**config.mk**
```make
export PLATFORM = asap7
export DESIGN_NAME = coin_change_dispenser
export DESIGN_NICKNAME = d
export VERILOG_FILES = /design/src/rtl/coin_pkg.sv /design/src/rtl/coin_ack_timer.sv /design/src/rtl/coin_change_dispenser.sv
export SDC_FILE = /design/constraint.sdc
export NUM_CORES = 1
export LEC_CHECK = 0
export ABC_AREA = 0
export ABC_CLOCK_PERIOD_IN_PS = 250
export BUFFER_PORTS_ARGS = -buffer_cell BUFx2_ASAP7_75t_R
export CAP_MARGIN = 0
export CORE_MARGIN = 2
export CORE_UTILIZATION = 45
export CORNER = TC
export CTS_CLUSTER_SIZE = 30
export DETAILED_ROUTE_END_ITERATION = 16
export PLACE_DENSITY = 0.72
export SLEW_MARGIN = 40
export SYNTH_ARGS = -nofsm -noshare
export SYNTH_HDL_FRONTEND = slang
export SYNTH_SLANG_ARGS = --single-unit
```
**constraint.sdc**
```tcl
# times in ps, capacitances in fF
create_clock -name clk -period 250 [get_ports clk]
set_clock_uncertainty 20 [all_clocks]
set_input_delay 50 -clock clk [delete_from_list [all_inputs] [get_ports clk]]
set_output_delay 50 -clock clk [all_outputs]
set_load 2 [all_outputs]
```
**src/rtl/coin_pkg.sv**
```systemverilog
// Shared coin encodings and dispenser state type for the vending payout path.
package coin_pkg;

    localparam logic [1:0] COIN_NONE = 2'b00;
    localparam logic [1:0] COIN_5    = 2'b01;
    localparam logic [1:0] COIN_10   = 2'b10;

    typedef enum logic [2:0] {
        IDLE,
        SELECT,
        EJECT,
        DONE,
        FAULT
    } disp_state_e;

    // Value of a coin in 5-cent units.
    function automatic logic [1:0] coinUnits(input logic [1:0] coin);
        return (coin == COIN_10) ? 2'd2 : 2'd1;
    endfunction

endpackage

```
**src/rtl/coin_ack_timer.sv**
```systemverilog
// Saturating cycle counter used to detect a hopper that never acknowledges a coin.
module coin_ack_timer #(
    parameter int LIMIT = 15
) (
    input  logic clk,
    input  logic rst,
    input  logic clear,
    input  logic enable,
    output logic expired
);

    localparam int W = $clog2(LIMIT + 1);

    logic [W-1:0] count_q;

    assign expired = (count_q == W'(LIMIT));

    always_ff @(posedge clk) begin
        if (rst || clear) begin
            count_q <= '0;
        end else if (enable && !expired) begin
            count_q <= count_q + W'(1);
        end
    end

endmodule

```
**src/rtl/coin_change_dispenser.sv**
```systemverilog
// Greedy coin payout engine (dimes, then nickels) with hopper ack timeout.
// Define COIN_INVENTORY_EN to add per-type coin inventory counters and refill ports.
module coin_change_dispenser
    import coin_pkg::*;
#(
    parameter int AMT_W       = 4,
    parameter int ACK_TIMEOUT = 15
`ifdef COIN_INVENTORY_EN
    ,
    parameter int INV_W       = 8,
    parameter int INV_INIT_D  = 16,
    parameter int INV_INIT_N  = 16
`endif
) (
    input  logic             clk,
    input  logic             rst,
    input  logic             change_valid,
    input  logic [AMT_W-1:0] change_amt,
    output logic             change_ready,
    output logic [1:0]       coin_out,
    input  logic             hopper_ack,
    output logic             done,
    output logic             fault,
    input  logic             fault_clr,
    output logic [AMT_W-1:0] owed
`ifdef COIN_INVENTORY_EN
    ,
    input  logic             refill_valid,
    input  logic [INV_W-1:0] refill_d,
    input  logic [INV_W-1:0] refill_n
`endif
);

    disp_state_e      state_q, state_d;
    logic [AMT_W-1:0] owed_q, owed_d;
    logic [1:0]       sel_q, sel_d;
    logic [1:0]       coin_out_q, coin_out_d;
    logic             ready_q, ready_d;
    logic             done_q, done_d;
    logic             fault_q, fault_d;

    logic ackTake;
    logic timerExpired;
    logic dimeAvail;
    logic nickelAvail;

    // An ack only counts once the coin is actually being presented.
    assign ackTake = (state_q == EJECT) && hopper_ack && (coin_out_q != COIN_NONE);

    coin_ack_timer #(.LIMIT(ACK_TIMEOUT)) u_timer (
        .clk    (clk),
        .rst    (rst),
        .clear  ((state_q != EJECT) || ackTake),
        .enable (state_q == EJECT),
        .expired(timerExpired)
    );

`ifdef COIN_INVENTORY_EN
    logic [INV_W-1:0] dimes_q, dimes_d;
    logic [INV_W-1:0] nickels_q, nickels_d;

    // Decrement cannot underflow: a type is only ejected while its count is nonzero.
    function automatic logic [INV_W-1:0] invNext(input logic [INV_W-1:0] cur, input logic dec,
                                                 input logic [INV_W-1:0] add, input logic addEn);
        logic [INV_W:0] sum;
        sum = {1'b0, cur} - (INV_W + 1)'(dec) + (addEn ? {1'b0, add} : '0);
        return sum[INV_W] ? '1 : sum[INV_W-1:0];
    endfunction

    always_comb begin
        dimes_d   = invNext(dimes_q, ackTake && (sel_q == COIN_10), refill_d, refill_valid);
        nickels_d = invNext(nickels_q, ackTake && (sel_q == COIN_5), refill_n, refill_valid);
    end

    always_ff @(posedge clk) begin
        if (rst) begin
            dimes_q   <= INV_W'(INV_INIT_D);
            nickels_q <= INV_W'(INV_INIT_N);
        end else begin
            dimes_q   <= dimes_d;
            nickels_q <= nickels_d;
        end
    end

    assign dimeAvail   = (dimes_q != '0);
    assign nickelAvail = (nickels_q != '0);
`else
    assign dimeAvail   = 1'b1;
    assign nickelAvail = 1'b1;
`endif

    always_comb begin
        state_d    = state_q;
        owed_d     = owed_q;
        sel_d      = sel_q;
        coin_out_d = COIN_NONE;
        case (state_q)
            IDLE: begin
                if (change_valid) begin
                    owed_d  = change_amt;
                    state_d = (change_amt == '0) ? DONE : SELECT;
                end
            end
            SELECT: begin
                if ((owed_q >= AMT_W'(2)) && dimeAvail) begin
                    sel_d   = COIN_10;
                    state_d = EJECT;
                end else if (nickelAvail) begin
                    sel_d   = COIN_5;
                    state_d = EJECT;
                end else begin
                    state_d = FAULT;
                end
            end
            EJECT: begin
                // Ack is checked before the timeout so a last-cycle ack still succeeds.
                if (ackTake) begin
                    owed_d  = owed_q - AMT_W'(coinUnits(sel_q));
                    state_d = (owed_d == '0) ? DONE : SELECT;
                end else if (timerExpired) begin
                    state_d = FAULT;
                end else begin
                    coin_out_d = sel_q;
                end
            end
            DONE: begin
                state_d = IDLE;
            end
            FAULT: begin
                if (fault_clr) begin
                    state_d = IDLE;
                    owed_d  = '0;
                end
            end
            default: begin
                state_d = IDLE;
            end
        endcase
        ready_d = (state_d == IDLE);
        done_d  = (state_d == DONE);
        fault_d = (state_d == FAULT);
    end

    always_ff @(posedge clk) begin
        if (rst) begin
            state_q    <= IDLE;
            owed_q     <= '0;
            sel_q      <= COIN_NONE;
            coin_out_q <= COIN_NONE;
            ready_q    <= 1'b1;
            done_q     <= 1'b0;
            fault_q    <= 1'b0;
        end else begin
            state_q    <= state_d;
            owed_q     <= owed_d;
            sel_q      <= sel_d;
            coin_out_q <= coin_out_d;
            ready_q    <= ready_d;
            done_q     <= done_d;
            fault_q    <= fault_d;
        end
    end

    assign change_ready = ready_q;
    assign coin_out     = coin_out_q;
    assign done         = done_q;
    assign fault        = fault_q;
    assign owed         = owed_q;

endmodule

```
**asap7_excerpts/config.mk**
```make
# Excerpt of asap7/config.mk
# The design's config.mk overrides what is set with ?=.
export DONT_USE_CELLS          = *x1p*_ASAP7* *xp*_ASAP7*
export DONT_USE_CELLS          += SDF* ICG*
export IO_PLACER_H             ?= M4
export IO_PLACER_V             ?= M5
export MIN_ROUTING_LAYER       ?= M2
export MIN_CLK_ROUTING_LAYER   ?= M4
export MAX_ROUTING_LAYER       ?= M7
```
**asap7_excerpts/tech.lef**
```lef
# Excerpt of asap7/lef/asap7_tech_1x_201209.lef
LAYER M2
  TYPE ROUTING ;
  DIRECTION HORIZONTAL ;
  WIDTH 0.018 ;
  PITCH 0.045 0.036 ;
END M2
LAYER M3
  TYPE ROUTING ;
  DIRECTION VERTICAL ;
  PITCH 0.036 ;
  WIDTH 0.018 ;
END M3
LAYER M4
  TYPE ROUTING ;
  DIRECTION HORIZONTAL ;
  PITCH 0.048 ;
  WIDTH 0.024 ;
END M4
LAYER M5
  TYPE ROUTING ;
  DIRECTION VERTICAL ;
  PITCH 0.048 ;
  WIDTH 0.024 ;
END M5
LAYER M6
  TYPE ROUTING ;
  DIRECTION HORIZONTAL ;
  PITCH 0.064 ;
  WIDTH 0.032 ;
END M6
LAYER M7
  TYPE ROUTING ;
  DIRECTION VERTICAL ;
  PITCH 0.064 ;
  WIDTH 0.032 ;
  TYPE ROUTING ;
  DIRECTION VERTICAL ;
END M7
# Excerpt of asap7/lef/asap7sc7p5t_28_R_1x_220121a.lef
SITE asap7sc7p5t
  CLASS CORE ;
  SIZE 0.054 BY 0.270 ;
END asap7sc7p5t
```
**asap7_excerpts/setRC.tcl**
```tcl
# Excerpt of asap7/setRC.tcl
# Resistance in kohm and capacitance in fF, per um of wire. Final timing uses extracted values instead.
set_layer_rc -layer M2 -resistance 4.62311E-02 -capacitance 1.84542E-01
set_layer_rc -layer M3 -resistance 3.63251E-02 -capacitance 1.53955E-01
set_layer_rc -layer M4 -resistance 2.03083E-02 -capacitance 1.89434E-01
set_layer_rc -layer M5 -resistance 1.93005E-02 -capacitance 1.71593E-01
set_layer_rc -layer M6 -resistance 1.18619E-02 -capacitance 1.76146E-01
set_layer_rc -layer M7 -resistance 1.25311E-02 -capacitance 1.47030E-01
set_wire_rc -signal -resistance 3.23151E-02 -capacitance 1.73323E-01
set_wire_rc -clock -resistance 5.13971E-02 -capacitance 1.44549E-01
```
**asap7_excerpts/cells.lib**
```liberty
/* Parts of the Liberty data used for synthesis and timing (excerpt, values as in the source). It
   holds, for a selection of cell families, the type with the most instances after synthesis of run
   1. Some cells of the worst setup path after layout of run 1 are included. Some of that path's
   arcs have their delay table, with only the index points near the path's slews and loads. Of an
   arc's conditions, only those that set its delay on the path are kept. Units and nominal
   conditions, the same in each file, are given once. Everything else is left out. */
/* asap7/lib/NLDM/asap7sc7p5t_AO_RVT_TT_nldm_211120.lib.gz */
library (asap7sc7p5t_AO_RVT_TT_nldm_211120) {
  delay_model : table_lookup;
  capacitive_load_unit (1,ff);
  leakage_power_unit : "1pW";
  time_unit : "1ps";
  voltage_unit : "1V";
  nom_temperature : 25;
  nom_voltage : 0.7;
  operating_conditions (PVT_0P7V_25C) {
    process : 1;
    temperature : 25;
    voltage : 0.7;
  }
  lu_table_template (delay_template_7x7_x1) {
    variable_1 : input_net_transition;
    variable_2 : total_output_net_capacitance;
  }
  cell (AO21x1_ASAP7_75t_R) {
    area : 0.08748;
    leakage_power () {
      value : 121.333;
    }
    pin (Y) {
      direction : output;
      function : "(A1 * A2) + (B)";
      timing () {
        related_pin : "A2";
        timing_sense : positive_unate;
        timing_type : combinational;
        cell_fall (delay_template_7x7_x1) {
          index_1 ("5, 10, 20");
          index_2 ("0.72, 1.44");
          values ( \
            "18.8993, 21.9158", \
            "20.3209, 23.341", \
            "23.3386, 26.3504" \
          );
        }
      }
    }
    pin (A1) {
      direction : input;
      capacitance : 0.556025;
    }
    pin (A2) {
      direction : input;
      capacitance : 0.57002;
    }
    pin (B) {
      direction : input;
      capacitance : 0.570737;
    }
  }
  cell (AO221x2_ASAP7_75t_R) {
    area : 0.16038;
    pin (Y) {
      direction : output;
      function : "(A1 * A2) + (B1 * B2) + (C)";
      timing () {
        related_pin : "C";
        timing_sense : positive_unate;
        timing_type : combinational;
        when : "(A1 * !A2 * !B1 * !B2)";
        cell_rise (delay_template_7x7_x1) {
          index_1 ("40, 80");
          index_2 ("1.44, 2.88, 5.76");
          values ( \
            "32.2918, 35.8479, 42.0706", \
            "41.3558, 45.1017, 51.4284" \
          );
        }
      }
    }
    pin (A1) {
      direction : input;
      capacitance : 0.47135;
    }
    pin (A2) {
      direction : input;
      capacitance : 0.437134;
    }
    pin (B1) {
      direction : input;
      capacitance : 0.517559;
    }
    pin (B2) {
      direction : input;
      capacitance : 0.484716;
    }
    pin (C) {
      direction : input;
      capacitance : 0.481283;
    }
  }
  cell (AOI21x1_ASAP7_75t_R) {
    area : 0.11664;
    pin (Y) {
      direction : output;
      function : "(!A1 * !B) + (!A2 * !B)";
      timing () {
        related_pin : "A2";
        timing_sense : negative_unate;
        timing_type : combinational;
        cell_rise (delay_template_7x7_x1) {
          index_1 ("10, 20");
          index_2 ("5.76, 11.52");
          values ( \
            "31.2791, 53.5571", \
            "33.9947, 56.2696" \
          );
        }
      }
    }
    pin (A1) {
      direction : input;
      capacitance : 1.11252;
    }
    pin (A2) {
      direction : input;
      capacitance : 0.963289;
    }
    pin (B) {
      direction : input;
      capacitance : 1.13437;
    }
  }
}
/* asap7/lib/NLDM/asap7sc7p5t_INVBUF_RVT_TT_nldm_220122.lib.gz */
library (asap7sc7p5t_INVBUF_RVT_TT_nldm_211120) {
  lu_table_template (delay_template_7x7_x1) {
    variable_1 : input_net_transition;
    variable_2 : total_output_net_capacitance;
  }
  cell (BUFx3_ASAP7_75t_R) {
    area : 0.08748;
    pin (Y) {
      direction : output;
      function : "A";
      timing () {
        related_pin : "A";
        timing_sense : positive_unate;
        timing_type : combinational;
        cell_rise (delay_template_7x7_x1) {
          index_1 ("20, 40, 80");
          index_2 ("2.88, 5.76, 11.52");
          values ( \
            "22.7706, 26.961, 34.7612", \
            "28.069, 32.3295, 40.228", \
            "35.2581, 39.5581, 47.4627" \
          );
        }
      }
    }
    pin (A) {
      direction : input;
      capacitance : 0.62959;
    }
  }
  cell (INVx1_ASAP7_75t_R) {
    area : 0.04374;
    leakage_power () {
      value : 51.1588;
    }
    pin (Y) {
      direction : output;
      function : "!A";
    }
    pin (A) {
      direction : input;
      capacitance : 0.619928;
    }
  }
  cell (INVx5_ASAP7_75t_R) {
    area : 0.10206;
    pin (Y) {
      direction : output;
      function : "!A";
      timing () {
        related_pin : "A";
        timing_sense : negative_unate;
        timing_type : combinational;
        cell_fall (delay_template_7x7_x1) {
          index_1 ("10, 20");
          index_2 ("2.88, 5.76");
          values ( \
            "6.9175, 9.04748", \
            "8.99907, 11.9048" \
          );
        }
      }
    }
    pin (A) {
      direction : input;
      capacitance : 2.90749;
    }
  }
}
/* asap7/lib/NLDM/asap7sc7p5t_SEQ_RVT_TT_nldm_220123.lib */
library (asap7sc7p5t_SEQ_RVT_TT_nldm_220123) {
  lu_table_template (delay_template_7x7) {
    variable_1 : input_net_transition;
    variable_2 : total_output_net_capacitance;
  }
  cell (DFFHQNx1_ASAP7_75t_R) {
    area : 0.2916;
    leakage_power () {
      value : 229.737;
    }
    pin (QN) {
      direction : output;
      function : "IQN";
      timing () {
        related_pin : "CLK";
        timing_sense : non_unate;
        timing_type : rising_edge;
        cell_rise (delay_template_7x7) {
          index_1 ("20, 40");
          index_2 ("2.88, 5.76");
          values ( \
            "64.6866, 77.9935", \
            "70.0953, 83.3979" \
          );
        }
      }
    }
    pin (CLK) {
      direction : input;
      capacitance : 0.474736;
    }
    pin (D) {
      direction : input;
      capacitance : 0.558822;
    }
    ff (IQN,IQNN) {
      clocked_on : "CLK";
      next_state : "!D";
    }
  }
}
/* asap7/lib/NLDM/asap7sc7p5t_SIMPLE_RVT_TT_nldm_211120.lib.gz */
library (asap7sc7p5t_SIMPLE_RVT_TT_nldm_211120) {
  lu_table_template (delay_template_7x7_x1) {
    variable_1 : input_net_transition;
    variable_2 : total_output_net_capacitance;
  }
  cell (AND3x1_ASAP7_75t_R) {
    area : 0.08748;
    leakage_power () {
      value : 100.76;
    }
    pin (Y) {
      direction : output;
      function : "(A * B * C)";
    }
    pin (A) {
      direction : input;
      capacitance : 0.589755;
    }
    pin (B) {
      direction : input;
      capacitance : 0.553015;
    }
    pin (C) {
      direction : input;
      capacitance : 0.55229;
    }
  }
  cell (AND3x2_ASAP7_75t_R) {
    area : 0.10206;
    pin (Y) {
      direction : output;
      function : "(A * B * C)";
      timing () {
        related_pin : "B";
        timing_sense : positive_unate;
        timing_type : combinational;
        cell_rise (delay_template_7x7_x1) {
          index_1 ("10, 20, 40");
          index_2 ("1.44, 2.88");
          values ( \
            "29.0595, 33.2905", \
            "31.3807, 35.5937", \
            "35.785, 40.0174" \
          );
        }
      }
    }
    pin (A) {
      direction : input;
      capacitance : 0.590458;
    }
    pin (B) {
      direction : input;
      capacitance : 0.550805;
    }
    pin (C) {
      direction : input;
      capacitance : 0.584114;
    }
  }
  cell (NOR2x1_ASAP7_75t_R) {
    area : 0.08748;
    leakage_power () {
      value : 82.0628;
    }
    pin (Y) {
      direction : output;
      function : "(!A * !B)";
    }
    pin (A) {
      direction : input;
      capacitance : 1.00136;
    }
    pin (B) {
      direction : input;
      capacitance : 1.01718;
    }
  }
}
```
Word-level counts from Yosys, hierarchy flattened

Cells that the tools add are included.

$add $sub $neg: 2
Multiplexer cells: 13
Equal/unequal tests: 11
Magnitude comparators: 1
Bitwise logic cells: 1
Reductions and logical operators: 14

Operators with widths:

| cell                                                 | number |
|---|---|
| two-way mux 3 bit                                    | 4 |
| two-way mux 4 bit                                    | 3 |
| case mux 3 bit (4 select lines)                      | 1 |
| case mux 4 bit (3 select lines)                      | 1 |
| logical NOT 4 bit                                    | 2 |
| two-way mux 2 bit                                    | 4 |
| == test 3 x 2 -> 1 bit (second input constant)       | 2 |
| == test 3 bit (second input constant)                | 2 |
| logical NOT 3 bit                                    | 2 |
| != test 2 bit (second input constant)                | 3 |
| adder 4 x 1 -> 4 bit (second input constant)         | 1 |
| == test 4 bit (second input constant)                | 1 |
| >= comparator 4 x 2 -> 1 bit (second input constant) | 1 |
| AND reduction 4 bit                                  | 1 |
| OR reduction 4 bit                                   | 1 |
| subtractor 4 x 2 -> 4 bit                            | 1 |
| == test 3 x 1 -> 1 bit (second input constant)       | 1 |
| logical AND 1 bit                                    | 3 |
| != test 3 x 2 -> 1 bit (second input constant)       | 1 |
| nonzero test 3 bit                                   | 1 |
| == test 2 bit (second input constant)                | 1 |
| logical OR 1 bit                                     | 2 |
| nonzero test 2 bit                                   | 1 |
| logical NOT 1 bit                                    | 1 |
| inverter 1 bit                                       | 1 |

Input port bits: 9
Register bits: 18
Output and inout bits: 9

Depth between registers and ports, before layout

Gate-level depths: netlist of run 1.

Depth after elaboration: 8
Mapped depth: 6
Gate-level depth less buffers: 5

By module

Synthesis of run 1 repeated with hierarchy kept, for this count alone.

Cell total of the unflattened synthesis: 109
Area total of the unflattened synthesis: 13.851 um^2

By module, submodules not included:

| module                | area each (um^2) | instances | cells each |
|---|---|---|---|
| coin_change_dispenser | 11.110           | 1         | 87 |
| coin_ack_timer        | 2.741            | 1         | 22 |

Worst setup path after synthesis of run 1

Ideal clock, no wire load.

Path type: register to register
Start: register state_q[2]
End: register owed_q[0] (netlist: owed[0])
Data arrival time: 205.3 ps
Setup slack: 4.5 ps
Path buffers: 1
Cell stages (with the launch flop): 7
Setup time: 20.2 ps
Clock period less this slack: 245.5 ps
Cells stage by stage: DFFHQNx1 > BUFx6f > AND2x4 > AO21x1 > AOI21x1 > AO221x2 > AND3x2

Longest elaborated chain between the ends: 5
Elaborated cells on any way between the ends: 11

Ends and longest elaborated chain:

| item                            | RTL line                                                 | source |
|---|---|---|
| start, declared                 | coin_change_dispenser.sv:34                              | `disp_state_e state_q, state_d;` |
| start signal, assigned          | coin_change_dispenser.sv:154                             | `state_q <= state_d;` |
| == test 3 x 2 -> 1 bit          | coin_change_dispenser.sv:48, coin_change_dispenser.sv:97 |  |
| logical AND 1 bit (2 in series) | coin_change_dispenser.sv:48                              | `assign ackTake = (state_q == EJECT) && hopper_ack && (coin_out_q != COIN_NONE);` |
| != test 2 bit (no line)         | --                                                       |  |
| AND reduction 4 bit (no line)   | --                                                       |  |
| end signal, assigned            | coin_change_dispenser.sv:155                             | `owed_q <= owed_d;` |
| end, declared                   | coin_change_dispenser.sv:35                              | `logic [AMT_W-1:0] owed_q, owed_d;` |

Several ways; a longest one is shown, not always the timed one.
A chain may end at the register's enable or synchronous reset.

Final worst setup path of run 1

Same ends and word-level chain as after synthesis.

The excerpt's cells in the synthesized netlist of run 1

Cells by type:

| cell type        | number | total area (um^2) |
|---|---|---|
| DFFHQNx1         | 17     | 4.957 |
| INVx1            | 14     | 0.612 |
| NOR2x1           | 10     | 0.875 |
| AND3x1           | 9      | 0.787 |
| AO21x1           | 9      | 0.787 |
| AOI21x1          | 2      | 0.233 |
| AO221x2          | 1      | 0.160 |
| AND3x2           | 1      | 0.102 |
| INVx5            | 1      | 0.102 |
| BUFx3            | 1      | 0.087 |
| other types (24) | 47     | 5.453 |
| all cells        | 112    | 14.157 |

Slew, load and delay along the final worst setup path of run 1

Loads are pin plus wire capacitance. Wire resistance can move a delay away from a plain table lookup.

Path type: register to register
Clock arrival at the launching flip-flop: 43.0 ps

Arc by arc:

| cell type | pins      | edge in and out | wire delay to the input (ps) | input slew (ps) | fanout | load (fF) | cell delay (ps) | arrival at the output (ps) |
|---|---|---|---|---|---|---|---|---|
| DFFHQNx1  | CLK -> QN | rise -> rise    | 0.0                          | 27.6            | 4      | 3.13      | 67.8            | 110.8 |
| BUFx3     | A -> Y    | rise -> rise    | 0.2                          | 39.7            | 2      | 3.91      | 29.4            | 140.4 |
| INVx5     | A -> Y    | rise -> fall    | 0.3                          | 16.8            | 2      | 1.32      | 6.9             | 147.5 |
| AO21x1    | A2 -> Y   | fall -> fall    | 0.1                          | 6.3             | 1      | 1.06      | 20.6            | 168.3 |
| AOI21x1   | A2 -> Y   | fall -> rise    | 0.1                          | 12.1            | 7      | 5.99      | 32.3            | 200.7 |
| AO221x2   | C -> Y    | rise -> rise    | 0.8                          | 59.9            | 1      | 0.67      | 34.8            | 236.3 |
| AND3x2    | B -> Y    | rise -> rise    | 0.1                          | 11.9            | 1      | 0.61      | 27.1            | 263.4 |

Data arrival time: 263.4 ps
Data required time: 263.8 ps
Setup slack: 0.4 ps

==> metrics.txt, run 1 <==
Mean Syn Cell Area approximately 0.13 sq um; Hold Path Class primary input to register; Rel. slew slack 79.34%; Tot GR Track Use 3.845%; # IOs 18; drc violations 0; vias in the first global route between 1,000 and 1,500; VDD IR-drop max just over 0.005 V; first-pass GRT wire length 453 um; H-tree lvl count 1; fin area ~17 sq um; Pleak 15.80 nW; ant diodes 0; PortBufs 17; XOR/XNOR Fraction of Synth Area around 3.4%; Slowest cell on crit path DFFHQNx1; max cap viols 0; run status finished clean; TritonRoute pass-1 iters 3; #FFs+latches synth 17; Fin Setup TNS 0 ps; Critical Path Start Type register; flop2flop setup slack around 0.39 ps; adder-cell share of the synthesized area 0%; Worst EP arrival 263 ps; Worst R2R Path Depth 6; CTS max path bufs 2; CTS resizes 0; period utilization approximately 100%; CTS Sinks 17; Yosys cell types 34; global route total overflow 0; Ys Warns 1; Detailed Route WL approximately 280 um; max incr delay on CP 68 ps; # hold bufs at CTS 0; post-synthesis compound-gate area fraction 17.71%; Total Power between 0.00015 and 0.0002 W; maximum fanout along the worst path 7; wire length per cell 1.525 um; Synth Instances approximately 110; RR Endpoint owed[0]$_SDFFE_PP0P_; clock latency on the worst-skew pair 44 ps; Hold Path Depth 3; asr flop ratio synth 0%; Req. time, crit path roughly 260 ps; CP Cell Sequence BUFx3 -> INVx5 -> AO21x1 -> AOI21x1 -> AO221x2 -> AND3x2; Slew @ Worst Pin between 60 and 70 ps; commonest non-fill, non-tap cell in the layout BUFx2; nets 151; Die Height 9.608 um; RSZ-0062 raised after global routing yes; Area Overhead vs Synth 23.59%; Mapped Area around 14 sq um; Starting DRT DRC Count 21; share of layout cells above drive strength 1 between 40% and 50%; syn nets about 120; areal power density over the cells just over 10,000 nW/um^2; highest clock rate ~4000 MHz; post-layout min period 249.6 ps; max-slew violation count 0; r2r startpoint state_q[2]$_SDFF_PP0_; vias around 1,100; post-route ant nets 0; Hold EP owed[0]$_SDFFE_PP0P_; Num CTS Buffers 3; hold violation count in the final report 0; HPWL Detailed about 230 um; post-synthesis sequential area ratio 35.02%; # rows 20; worst setup path class register to register; simple-gate share of the synthesized area between 30% and 40%; Placement Cell Area roughly 17 sq um; Post-synth top flop DFFHQNx1; Die Span X between 9 and 10 um; core area just under 30 sq um; Avg Vias per Cell between 5 and 6; largest family of logic cells by synthesized area simple AND/OR/NAND/NOR gates; largest net degree at the start of global routing 10; most frequent cells in the layout BUFx2, DFFHQNx1, INVx1; Clock transition at path regs approximately 30 ps; CTS tree built; hold wc startpoint rst; Initial Util a little under half; GPL Wtd Cong approximately 0.51; root buf cell BUFx2; Die Area 92.31 sq um; crit end category register; endpoints failing setup 0
## through the flow
stage | cells | setup WS [ps] | util [%] | hold WS, ps
floorplan | 112 | 4.514 | - | 47.95
global placement | 174 | -1.527 | 56.96 | 50.59
detailed placement | 174 | -5.297 | 56.96 | 51.05
CTS | 180 | -3.386 | 58.53 | 18.19
global route | 181 | -6.256 | 58.82 | 15.94
finish | 181 | 0.3867 | 58.82 | 18.49
## synth_stat cells (all sizes together) (3+ instances only)
cell type / number / share of area (%)
AND2: 5 / 3.5
AND3: 10 / 6.3
AND4: 3 / 2.3
AO21: 9 / 5.6
BUF: 3 / 2.7
DFFHQN: 17 / 35
INV: 16 / 5.6
NAND2: 8 / 5.4
NOR2: 11 / 7.2
OA21: 5 / 3.6
OR2: 3 / 1.9
OR3: 4 / 2.5
## sequential cells by signal (all words and copies together) (netlist names)
signal	count
done	1
change_ready	1
sel_q	2
u_timer.count_q	4
state_q	3
coin_out	2
owed	4
## worst max path at each step
stage                                startpoint                    to  slack (ps)  depth (start not counted)
after floorplan           state_q[2]$_SDFF_PP0_  owed[0]$_SDFFE_PP0P_           5                          6
after global placement    state_q[2]$_SDFF_PP0_  owed[0]$_SDFFE_PP0P_          -2                          6
after detailed placement  state_q[2]$_SDFF_PP0_  owed[0]$_SDFFE_PP0P_          -5                          6
after CTS                 state_q[2]$_SDFF_PP0_  owed[0]$_SDFFE_PP0P_          -3                          6
after global routing      state_q[2]$_SDFF_PP0_  owed[0]$_SDFFE_PP0P_          -6                          6
final                     state_q[2]$_SDFF_PP0_  owed[0]$_SDFFE_PP0P_         0.4                          6
## cells by family (layout without fill, tap and decap cells)
logic type | count (synthesis) | count (layout)
simple gates | 50 | 50
xor+xnor | 3 | 3
flops | 17 | 17
buf+inv | 19 | 48
compound gates | 23 | 23
## report_power, final
| part | switching (W) | internal [W] | leakage, nW |
|---|---|---|---|
| clock network | 0.0000243 | 0.0000163 | 0.273 |
| logic | 0.0000238 | 0.0000243 | 11.8 |
| registers | 0.00000507 | 0.0000865 | 3.78 |
| total | 0.0000532 | 0.000127 | 15.8 |
## final cells by class
cell class                 count  area, sq um
multi-input combinational     76        8.034
fill                         172        12.25
tap                           40        1.166
sequential                    17        4.957
inverter                      16       0.7873
timing repair buffer          28        2.260
clock buffer                   4       0.2916
## critical path, delay by kind of cell, from the launching register on
family | cells | cell delay, ps
buffers and inverters | 2 | 36
AND/OR/NAND/NOR | 1 | 27
flip-flops | 1 | 68
AO/OA/AOI/OAI | 3 | 88
## routing by layer
metal  track usage, %  vias up  wire length (um)
M7                  0        -                 0
M6                  0        0                 0
M5              1.550        0                14
M4              1.485       17                21
M3              8.014       45               136
M2              7.595      573               102
M1                  -      440                 -
## repair_timing
action / in CTS / in global routing
setup endpoints to repair: 2 / 7
pin swaps: 4 / 4
setup buffers: 2 / 1
Power figures use the tool's default switching activity.
==> run 2: changes to the inputs <==
--- a/config.mk
+++ b/config.mk
@@ -10,11 +10,11 @@
 export BUFFER_PORTS_ARGS = -buffer_cell BUFx2_ASAP7_75t_R
 export CAP_MARGIN = 0
 export CORE_MARGIN = 2
-export CORE_UTILIZATION = 45
+export CORE_UTILIZATION = 30
 export CORNER = TC
 export CTS_CLUSTER_SIZE = 30
 export DETAILED_ROUTE_END_ITERATION = 16
-export PLACE_DENSITY = 0.72
+export PLACE_DENSITY = 0.53
 export SLEW_MARGIN = 40
 export SYNTH_ARGS = -nofsm -noshare
 export SYNTH_HDL_FRONTEND = slang
==> metrics.txt, run 2 (synthesis gave the netlist of run 1 again) <==
PortBufs 17; crit end category register; hold wc startpoint rst; Hold EP owed[0]$_SDFFE_PP0P_; M4 global-route usage under 10%; failing checks negative setup slack; GR Util M3 under 10%; Post-Place Setup Slack -2.306 ps; clock latency on the worst-skew pair approximately 45 ps; first-pass GRT wire length ~480 um; wire length per cell around 1.5 um; RSZ-0062 raised after global routing yes; Fin Setup TNS -1.713 ps; Die Height approximately 11 um; highest clock rate 3973 MHz; Util after Layout 41.47%; Hold Path Depth 3; Initial Util about a third; ant diodes 0; nets ~160; run status finished, violations left; CTS max path bufs 2; VDD IR-drop max roughly 0.0025 V; Clock transition at path regs between 20 and 30 ps; r2r startpoint state_q[2]$_SDFF_PP0_; # rows 24; Pleak roughly 17 nW; GRT Max-Usage Layer M2; Starting DRT DRC Count 14; HPWL Detailed roughly 240 um; largest net degree at the start of global routing 10; vias about 1,000; max-slew violation count 0; flop2flop setup slack -2 ps; post-route ant nets 0; fin worst setup slack -1.713 ps; H-tree lvl count 1; Die Area 118.1 sq um; Critical Path Start Type register; Detailed Route WL roughly 280 um; maximum fanout along the worst path 5; vias in the first global route between 1,000 and 1,500; drc violations 0; global route total overflow 0; worst setup path class register to register; RR Endpoint u_timer.count_q[2]$_SDFFE_PP0P_; post-layout min period between 200 and 300 ps; GPL Wtd Cong about 0.53; Hold Path Class primary input to register; CTS Sinks 17; Tot GR Track Use a little over 3%; Area Overhead vs Synth 29.15%; # IOs 18; areal power density over the cells between 9000 and 10,000 nW/um^2; core area about 44 sq um; endpoints failing setup 1; Rel. slew slack between 80% and 90%; # hold bufs at CTS 0; Req. time, crit path ~260 ps; period utilization 100.7%; Worst EP arrival roughly 260 ps; max cap viols 0; most frequent cells in the layout BUFx2, DFFHQNx1, BUFx3; M2 GRT Util roughly 6.6%; Num CTS Buffers 3; TritonRoute pass-1 iters 4; Avg Vias per Cell ~5.3; Worst R2R Path Depth 6; share of layout cells above drive strength 1 between 40% and 50%; Slew @ Worst Pin 58.63 ps; hold violation count in the final report 0; CTS tree built; commonest non-fill, non-tap cell in the layout BUFx2; root buf cell BUFx2; Die Span X 10.87 um
[run 2: cell types whose count changed in the layout (fill, tap and decap cells not counted), sizes merged]
cell,delta
BUF,+5
[run 2: routing by layer]
| metal | vias up | wire length (um) |
|---|---|---|
| M5 | 0 | 10 |
| M4 | 12 | 18 |
| M6 | 0 | 0 |
| M3 | 38 | 132 |
| M7 | - | 0 |
| M2 | 526 | 122 |
| M1 | 450 | - |
[run 2: how the worst max path moves through the flow]
stage                                     start                               to  slack, ps
after floorplan           state_q[2]$_SDFF_PP0_             owed[0]$_SDFFE_PP0P_          5
after global placement    state_q[2]$_SDFF_PP0_  u_timer.count_q[2]$_SDFFE_PP0P_       -0.5
after detailed placement  state_q[2]$_SDFF_PP0_  u_timer.count_q[2]$_SDFFE_PP0P_         -2
after CTS                 state_q[2]$_SDFF_PP0_  u_timer.count_q[2]$_SDFFE_PP0P_         -1
after global routing      state_q[2]$_SDFF_PP0_  u_timer.count_q[2]$_SDFFE_PP0P_         -9
final                     state_q[2]$_SDFF_PP0_  u_timer.count_q[2]$_SDFFE_PP0P_         -2
[run 2: stage by stage]
| step | total power [W] | cell area (sq um) | hold WS, ps | std cells |
|---|---|---|---|---|
| final | 0.0001809 | 18.28 | 18.39 | 194 |
| after global routing | 0.0001870 | 18.28 | 20.04 | 194 |
| after CTS | 0.0001821 | 18.08 | 18.39 | 193 |
| after detailed placement | 0.0001437 | 17.79 | 51.54 | 189 |
| after global placement | 0.0001438 | 17.79 | 51.29 | 189 |
| after floorplan | 0.0001297 | 14.16 | 47.95 | 112 |
[run 2: timing repair]
action	4_1_cts	5_1_grt
setup endpoints to repair	3	6
pin swaps	4	4
resized for setup	0	1
setup buffers	0	1
[run 2: final cells by class]
| class | instances | area (sq um) |
|---|---|---|
| clock buffer | 4 | 0.2916 |
| fill | 240 | 25.81 |
| inverter | 16 | 0.7873 |
| multi-input combinational | 76 | 8.150 |
| sequential | 17 | 4.957 |
| tap | 48 | 1.400 |
| timing repair buffer | 33 | 2.697 |
[run 2: critical path, cell delays in order, from the launching register on]
cell,delay [ps]
DFFHQNx1,70
BUFx3,31
NAND2x2,14
OR2x2,27
OR3x1,36
NAND2x1,14
AND3x1,26
[run 2: report_power, final]
group          internal, W  total [W]  switching (W)
Clock            0.0000163  0.0000408      0.0000245
Sequential       0.0000865  0.0000910     0.00000452
Combinational    0.0000247  0.0000491      0.0000244
==> run 3: changes to the inputs <==
--- a/config.mk
+++ b/config.mk
@@ -14,6 +14,7 @@
 export CORNER = TC
 export CTS_CLUSTER_SIZE = 30
 export DETAILED_ROUTE_END_ITERATION = 16
+export MAX_ROUTING_LAYER = M5
 export PLACE_DENSITY = 0.53
 export SLEW_MARGIN = 40
 export SYNTH_ARGS = -nofsm -noshare
==> metrics.txt, run 3 (synthesis gave the netlist of run 1 again) <==
run status finished, violations left; failing checks negative setup slack; Pint approximately 0.00013 W; CP bufs+invs 1; r2r startpoint state_q[2]$_SDFF_PP0_; areal power density over the cells between 9000 and 10,000 nW/um^2; Inst Count DP 189; first-pass GRT wire length roughly 470 um; Total Power 0.0001815 W; hold violation count in the final report 0; clock latency on the worst-skew pair 44 ps; Worst EP arrival about 260 ps; H-tree lvl count 1; crit end category register; global route total overflow 0; PortBufs 17; Util after Layout ~41%; share of power burned in the clock network between 20% and 30%; largest net degree at the start of global routing 10; Worst R2R Path Depth 6; vias in the first global route 1,020; post-route ant nets 0; sequential cell area just under 5 sq um; VDD IR-drop max ~0.0022 V; Combinational Power Share between 20% and 30%; max-slew violation count 0; M2 WL 120 um; sequential power share roughly half; max incr delay on CP 70 ps; crit-path leading delay family simple AND/OR/NAND/NOR gates; Die Height 10.87 um; most frequent cells in the layout BUFx2, DFFHQNx1, INVx1; Rel. slew slack between 80% and 90%; fin area 18.25 sq um; GPL Wtd Cong around 0.6; Critical Path Start Type register; CTS tree built; Clock transition at path regs around 30 ps; Req. time, crit path roughly 260 ps; core area approximately 44 sq um; root buf cell BUFx2; M4 wire len 18 um; sw frac 29.58%; fin worst setup slack -1.818 ps; Hold Path Class primary input to register; Starting DRT DRC Count 15; period utilization 100.7%; FILL cells ~210; RR Endpoint u_timer.count_q[2]$_SDFFE_PP0P_; Die Span X between 10 and 15 um; Area Overhead vs Synth 28.94%; area of the multi-input gates 8.150 sq um; Cell Count, Final, Fillers Out roughly 190; flop2flop setup slack -2 ps; Die Area 118.1 sq um; worst setup path class register to register; Placement Cell Area between 15 and 20 sq um; Avg Vias per Cell 5.415; Tot GR Track Use about 4%; TritonRoute pass-1 iters 3; CTS Sinks 17; Detailed Route WL 282 um; RSZ-0062 raised after global routing yes; maximum fanout along the worst path 5; drc violations 0; crit path from state_q[2]$_SDFF_PP0_; M3 wire length approximately 130 um; Fin Setup TNS -1.953 ps; WP depth 6; Slew @ Worst Pin 59.05 ps; # rows 24; CP Cell Sequence BUFx3 -> NAND2x2 -> OR2x2 -> OR3x1 -> NAND2x1 -> AND3x1; Pleak ~17 nW; max cap viols 0; CTS max path bufs 2; Sw Pwr 0.00005369 W; Initial Util 32.11%; commonest non-fill, non-tap cell in the layout BUFx2; endpoints failing setup 2; share of layout cells above drive strength 1 44.14%; post-layout min period 251.8 ps; CP Capture Point u_timer.count_q[2]$_SDFFE_PP0P_; nets about 160; Slowest cell on crit path DFFHQNx1; ant diodes 0; HPWL Detailed between 200 and 250 um; highest clock rate 3971 MHz; vias between 1,000 and 1,500; # IOs 18; Num CTS Buffers 3; wire length per cell ~1.5 um
-- run 3: cell types whose count changed in the layout (fill, tap and decap cells not counted) --
| cell | delta |
|---|---|
| BUFx3 | -2 |
| BUFx6f | +1 |
-- run 3: worst reg2reg max path, delay by kind of cell, from the launching register on --
family / cells / stage delay (ps)
DFF: 1 / 70
and+or+nand+nor: 5 / 118
buffers and inverters: 1 / 32
-- run 3: final cells by class --
type	count	share of cell area (%)
timing repair buffer	32	14.62
sequential	17	27.16
multi-input combinational	76	44.65
clock buffer	4	1.597
tap	48	7.668
inverter	16	4.313
-- run 3: worst min path at each step --
stage	startpoint	to	slack, ps	cells past startpoint
after CTS	rst	owed[0]$_SDFFE_PP0P_	18	3
after global routing	rst	owed[0]$_SDFFE_PP0P_	18	3
after floorplan	sel_q[1]$_SDFFE_PP0P_	coin_out[1]$_SDFF_PP0_	48	2
final	rst	owed[0]$_SDFFE_PP0P_	19	3
after detailed placement	u_timer.count_q[3]$_SDFFE_PP0P_	u_timer.count_q[3]$_SDFFE_PP0P_	52	2
after global placement	u_timer.count_q[3]$_SDFFE_PP0P_	u_timer.count_q[3]$_SDFFE_PP0P_	51	2
-- run 3: power by group through the flow --
stage               Clock [W]  Combinational (W)  Sequential (W)
floorplan                   0          0.0000353       0.0000943
global placement            0          0.0000492       0.0000946
detailed placement          0          0.0000492       0.0000946
CTS                 0.0000421          0.0000492       0.0000910
global route        0.0000447          0.0000518       0.0000914
finish              0.0000410          0.0000494       0.0000911
-- run 3: through the flow --
step,setup WS [ps],hold slack [ps]
global placement,-0.5692,51.30
CTS,-1.233,18.34
detailed placement,-2.807,51.77
floorplan,4.514,47.95
global route,-9.400,17.91
finish,-1.818,18.63
-- run 3: metal layers --
metal	up-vias	part of all wire [%]	track usage [%]
M7	-	0	-
M6	0	0	-
M5	0	4.6	1.125
M4	12	6.4	1.494
M3	48	46	5.684
M2	537	43	6.308
M1	448	-	-
-- run 3: what timing repair did --
item / 4_1_cts / 5_1_grt
setup buffers: 0 / 0
pin swaps: 2 / 7
hold buffers: 0 / 0
resized for setup: 0 / 2
endpoints found under the setup margin: 2 / 7
